### config.mk
export PLATFORM = ihp-sg13g2
export DESIGN_NAME = regfile_reader
export DESIGN_NICKNAME = d
export VERILOG_FILES = /design/src/rtl/regfile_pkg.sv /design/src/rtl/regfile_reader.sv
export SDC_FILE = /design/constraint.sdc
export NUM_CORES = 1
export LEC_CHECK = 0
export BUFFER_PORTS_ARGS = -buffer_cell sg13g2_buf_2
export CORE_MARGIN = 20
export CORE_UTILIZATION = 47
export DETAILED_ROUTE_END_ITERATION = 6
export GPL_TIMING_DRIVEN = 0
export PLACE_DENSITY = 0.77
export SLEW_MARGIN = 20
export SYNTH_ARGS = -nofsm -noshare
export SYNTH_HDL_FRONTEND = slang
export SYNTH_SLANG_ARGS = --single-unit
### constraint.sdc
create_clock -name CLK -period 1.75 [get_ports CLK]
set_clock_uncertainty 0.15 [all_clocks]
set_input_delay 0.0875 -clock CLK [delete_from_list [all_inputs] [get_ports CLK]]
set_output_delay 0.0875 -clock CLK [all_outputs]
set_load 0.05 [all_outputs]
### src/rtl/regfile_pkg.sv
// rtl/regfile_pkg.sv - shared widths, depth and FSM state type for the register-file reader
package regfile_pkg;

  localparam int RF_ADDR_W = 5;
  localparam int RF_DATA_W = 32;
  localparam int RF_DEPTH  = 32;

  typedef enum logic [1:0] {
    IDLE = 2'd0,
    LOAD = 2'd1,
    SEND = 2'd2,
    DONE = 2'd3
  } rdr_state_t;

endpackage

### src/rtl/regfile_reader.sv
// rtl/regfile_reader.sv - streams a register-file address range out on a valid/ready port (optional REGFILE_READER_CHECKSUM_EN)
module regfile_reader #(
  parameter int ADDR_W = regfile_pkg::RF_ADDR_W,
  parameter int DATA_W = regfile_pkg::RF_DATA_W
) (
  input  logic              CLK,
  input  logic              RST,
  input  logic              start,
  input  logic [ADDR_W-1:0] first,
  input  logic [ADDR_W-1:0] last,
  output logic [ADDR_W-1:0] RA,
  input  logic [DATA_W-1:0] RD,
  output logic              out_valid,
  input  logic              out_ready,
  output logic [DATA_W-1:0] out_data,
  output logic [ADDR_W-1:0] out_addr,
  output logic              busy,
  output logic              done,
  output logic [DATA_W-1:0] checksum
);

  import regfile_pkg::*;

  rdr_state_t        state, state_nxt;
  logic [ADDR_W-1:0] cnt;
  logic [ADDR_W-1:0] last_q;
  logic              accept;
  logic              handshake;
  logic              at_last;

  assign accept    = (state == IDLE) && start;
  assign handshake = (state == SEND) && out_valid && out_ready;
  assign at_last   = (cnt == last_q);

  // The counter doubles as the read address, so RA naturally holds outside LOAD.
  assign RA   = cnt;
  assign busy = (state != IDLE);
  assign done = (state == DONE);

  // State register
  always_ff @(posedge CLK or posedge RST) begin
    if (RST) state <= IDLE;
    else     state <= state_nxt;
  end

  // Next-state logic
  always_comb begin
    state_nxt = state;
    case (state)
      IDLE: if (start) state_nxt = LOAD;
      LOAD: state_nxt = SEND;
      SEND: if (handshake) state_nxt = at_last ? DONE : LOAD;
      DONE: state_nxt = IDLE;
      default: state_nxt = IDLE;
    endcase
  end

  // Address counter, latched range end and the output word register
  always_ff @(posedge CLK or posedge RST) begin
    if (RST) begin
      cnt       <= '0;
      last_q    <= '0;
      out_valid <= 1'b0;
      out_data  <= '0;
      out_addr  <= '0;
    end else begin
      case (state)
        IDLE: begin
          if (start) begin
            cnt    <= first;
            last_q <= last;
          end
        end
        LOAD: begin
          out_data  <= RD;
          out_addr  <= cnt;
          out_valid <= 1'b1;
        end
        SEND: begin
          if (handshake) begin
            out_valid <= 1'b0;
            if (!at_last) cnt <= cnt + 1'b1;
          end
        end
        default: ;
      endcase
    end
  end

`ifdef REGFILE_READER_CHECKSUM_EN
  logic [DATA_W-1:0] csum_q;

  // Running XOR of every accepted word, cleared when a new dump starts
  always_ff @(posedge CLK or posedge RST) begin
    if (RST)            csum_q <= '0;
    else if (accept)    csum_q <= '0;
    else if (handshake) csum_q <= csum_q ^ out_data;
  end

  assign checksum = csum_q;
`else
  assign checksum = '0;
`endif

endmodule

==> flow_metrics.env <==
export IMPL_path_delay_family="buffers and inverters"
export IMPL_post_dp_cell_area_mm2=0.00531
export IMPL_fin_setup_tns_ns=0
export IMPL_cp_end_kind="flop"
export IMPL_grt_pass1_wl_mm=15.9
export IMPL_clk_pin_slew_ns=0.05
export IMPL_critPathMaxFanout=8
export IMPL_synth_common_cells="dfrbpq_1, mux2_1, buf_1, o21ai_1, nand2_1"
export IMPL_synth_area_leader_cell="dfrbpq_1"
export IMPL_yosysWarnings=1
export IMPL_drv_slew=0
export IMPL_route_layer_metal2_wl_mm=5.67
export IMPL_initial_core_util_pct=49.0
export IMPL_postSynthAreaPerCell_um2=20.7
export IMPL_wire_per_inst_um=27.2
export IMPL_wl_metal3_mm=4.73
export IMPL_taps=0
export IMPL_ant_nets=0
export IMPL_share_comb_of_total_power_pct=45.4
export IMPL_p_int_w=0.00348
export IMPL_cpPeakStageDelay_ns=0.24
export IMPL_io_pins=123
export IMPL_first_iter_violations=110
export IMPL_die_area_mm2=0.0180
export IMPL_cp_data_required_time_ns=1.70
export IMPL_first_pass_iters=4
export IMPL_critPathBufInv=3
export IMPL_cts_max_level=3
export IMPL_grt_use_total_pct=8.30
export IMPL_finalCriticalPeriod_ns=1.34
export IMPL_dp_hpwl_mm=7.68
export IMPL_portBuffers=90
export IMPL_grt_start_max_net_pins=9
export IMPL_globalplace_congestion=0.550
export IMPL_drc=0
export IMPL_diodes=0
export IMPL_fmax_ghz=0.746
export IMPL_numCtsBuffers=9
export IMPL_syn_to_final_growth_pct=48.4
export IMPL_postCtsHoldBufs=43
export IMPL_rsz0062_at_grt="no"
export IMPL_crit_top_cell="buf_1"
export IMPL_crit_arrival_ns=1.29
export IMPL_core_area_mm2=0.00849
export IMPL_startpoint_type="flop"
export IMPL_vdd_ir_drop_max_mv=6.56
export IMPL_postCtsSetupBuffers=0
export IMPL_synth_cells=201
export IMPL_max_cap_violations=0
export IMPL_rows=24
export IMPL_clock_sinks=50
export IMPL_hold_violations=0
export IMPL_ys_types=26
export IMPL_overflow=0
export IMPL_holdWs_ns=0.0442
export IMPL_vias_per_cell=5.10
export IMPL_root_buffer="buf_4"
export IMPL_fin_area_mm2=0.00618
export IMPL_drive_gt1_share_pct=27.3
export IMPL_min_period_over_period_pct=76.6
export IMPL_die_height_um=134
export IMPL_insertion_delay_ns=0.22
export IMPL_fin_nets=437
export IMPL_crit_path_cell_trace="nand2b_1 > buf_1 > buf_2 > buf_1 > mux2_1"
export IMPL_drt_wl_total_mm=10.7
export IMPL_yosysSeqAreaShare_pct=58.9
export IMPL_synth_most_common_cell="dfrbpq_1"
export IMPL_setup_viol=0
export IMPL_synth_area_top_cells="dfrbpq_1, mux2_1, buf_1, o21ai_1, a221oi_1"
export IMPL_cts_tree="done"
export IMPL_ys_flop_type="dfrbpq_1"
export IMPL_drv_fanout=0
export IMPL_powerDensity_mw_per_mm2=897
export IMPL_chipWidth_um=134
export IMPL_cts_resized=0
export IMPL_grt_pass1_vias=2140
export IMPL_clkPwrFrac_pct=8.0
export IMPL_holdCritPathClass="input port to flop"
export IMPL_critPathSlowestCell="mux2_1"
export IMPL_power_switching_w=0.00206
export IMPL_vias=2015
export IMPL_syn_area_mm2=0.00416
export IMPL_p_leak_nw=196
export IMPL_ys_ff_latch=50
export IMPL_worstMarginPinSlew_ns=0.302
export IMPL_status="complete, no violations"
export IMPL_grt_antenna_before_repair=0
export IMPL_power_frac_seq_pct=46.5
export IMPL_worstSetupPathType="flop to flop"
export IMPL_clockBufferDepth=2
export IMPL_synth_top_area_share_pct=58.9
export IMPL_power_share_switching_pct=37.3
export IMPL_max_slew_margin_pct=87.9
export IMPL_wl_metal4_um=328
flip-flops by register name, indices dropped and copies added (netlist names):
register / flops
out_data: 32
RA: 5
last_q: 5
out_addr: 5
state: 2
out_valid: 1
per-layer routing:
layer   part of all wire [%]  vias up  global-route usage, %
Metal2                    53      913                   21.4
Metal3                    44       44                   12.8
Metal4                   3.1        0                  0.160
Metal1                     -     1058                      -
Metal5                     0        -                      0
tightest hold or removal path: stages:
cell	delay [ns]
buf_2	0.06
a22oi_1	0.09
or2_1	0.10
o21ai_1	0.05
through the flow:
stage	utilization, %	std cells	setup slack, ns	total power, W
floorplan	-	232	0.430	0.00432
global placement	61.3	322	0.0695	0.00494
detailed placement	62.6	337	0.433	0.00501
CTS	72.8	395	0.419	0.00552
global route	72.8	395	0.334	0.00579
finish	72.8	395	0.410	0.00554
final cells by class:
type,instances,area (um^2)
sequential,50,2450
clock buffer,9,131
tie,32,232
fill,368,2310
inverter,8,43.5
timing repair buffer,148,1630
buffer,40,299
multi-input combinational,102,1360
clock inverter,6,32.7
logic make-up (layout without fill, tap and decap cells):
kind of cell / after synthesis / after routing / synth area share [%]
AOI/OAI and AO/OA: 21 / 21 / 5.62
and+or+nand+nor: 38 / 38 / 8.81
muxes: 38 / 38 / 16.6
xor gates and xnor gates: 5 / 5 / 1.74
DFF: 50 / 50 / 58.9
other: 1 / 32 / 0.174
buffers and inverters: 48 / 211 / 8.24
worst paths after layout:
kind,startpoint,to,slack (ns),cells past startpoint
worst max-delay path,state[1],out_data[11],0.41,5
worst max register to register,state[1],out_data[11],0.41,5
worst min register to register,out_addr[0],out_addr[0],0.14,2
worst min-delay path,start,RA[0],0.04,4
max in group asynchronous,RST,out_data[6],0.67,6
min in group asynchronous,RST,out_data[31],0.06,3
power groups by stage:
| stage | Sequential [W] | Clock (W) | Combinational [W] |
|---|---|---|---|
| after floorplan | 0.00335 | 0 | 0.000971 |
| after global placement | 0.00256 | 0 | 0.00238 |
| after detailed placement | 0.00258 | 0 | 0.00243 |
| after CTS | 0.00256 | 0.000456 | 0.00251 |
| after global routing | 0.00262 | 0.000495 | 0.00267 |
| final | 0.00258 | 0.000445 | 0.00252 |
cells in the final DEF, fill, tap and decap left out, drive strengths merged, types with 3 or more instances in the layout:
| master | synthesis | layout |
|---|---|---|
| o21ai | 10 | 10 |
| nand3 | 3 | 3 |
| mux2 | 38 | 38 |
| and2 | 5 | 5 |
| a221oi | 5 | 5 |
| inv | 8 | 14 |
| a22oi | 3 | 3 |
| nand2 | 9 | 9 |
| nor3 | 7 | 7 |
| dfrbpq | 50 | 50 |
| buf | 40 | 154 |
| tielo | 1 | 32 |
| dlygate4sd3 | 0 | 43 |
| a21o | 3 | 3 |
| xor2 | 5 | 5 |
(Power assumes the default switching activity.)
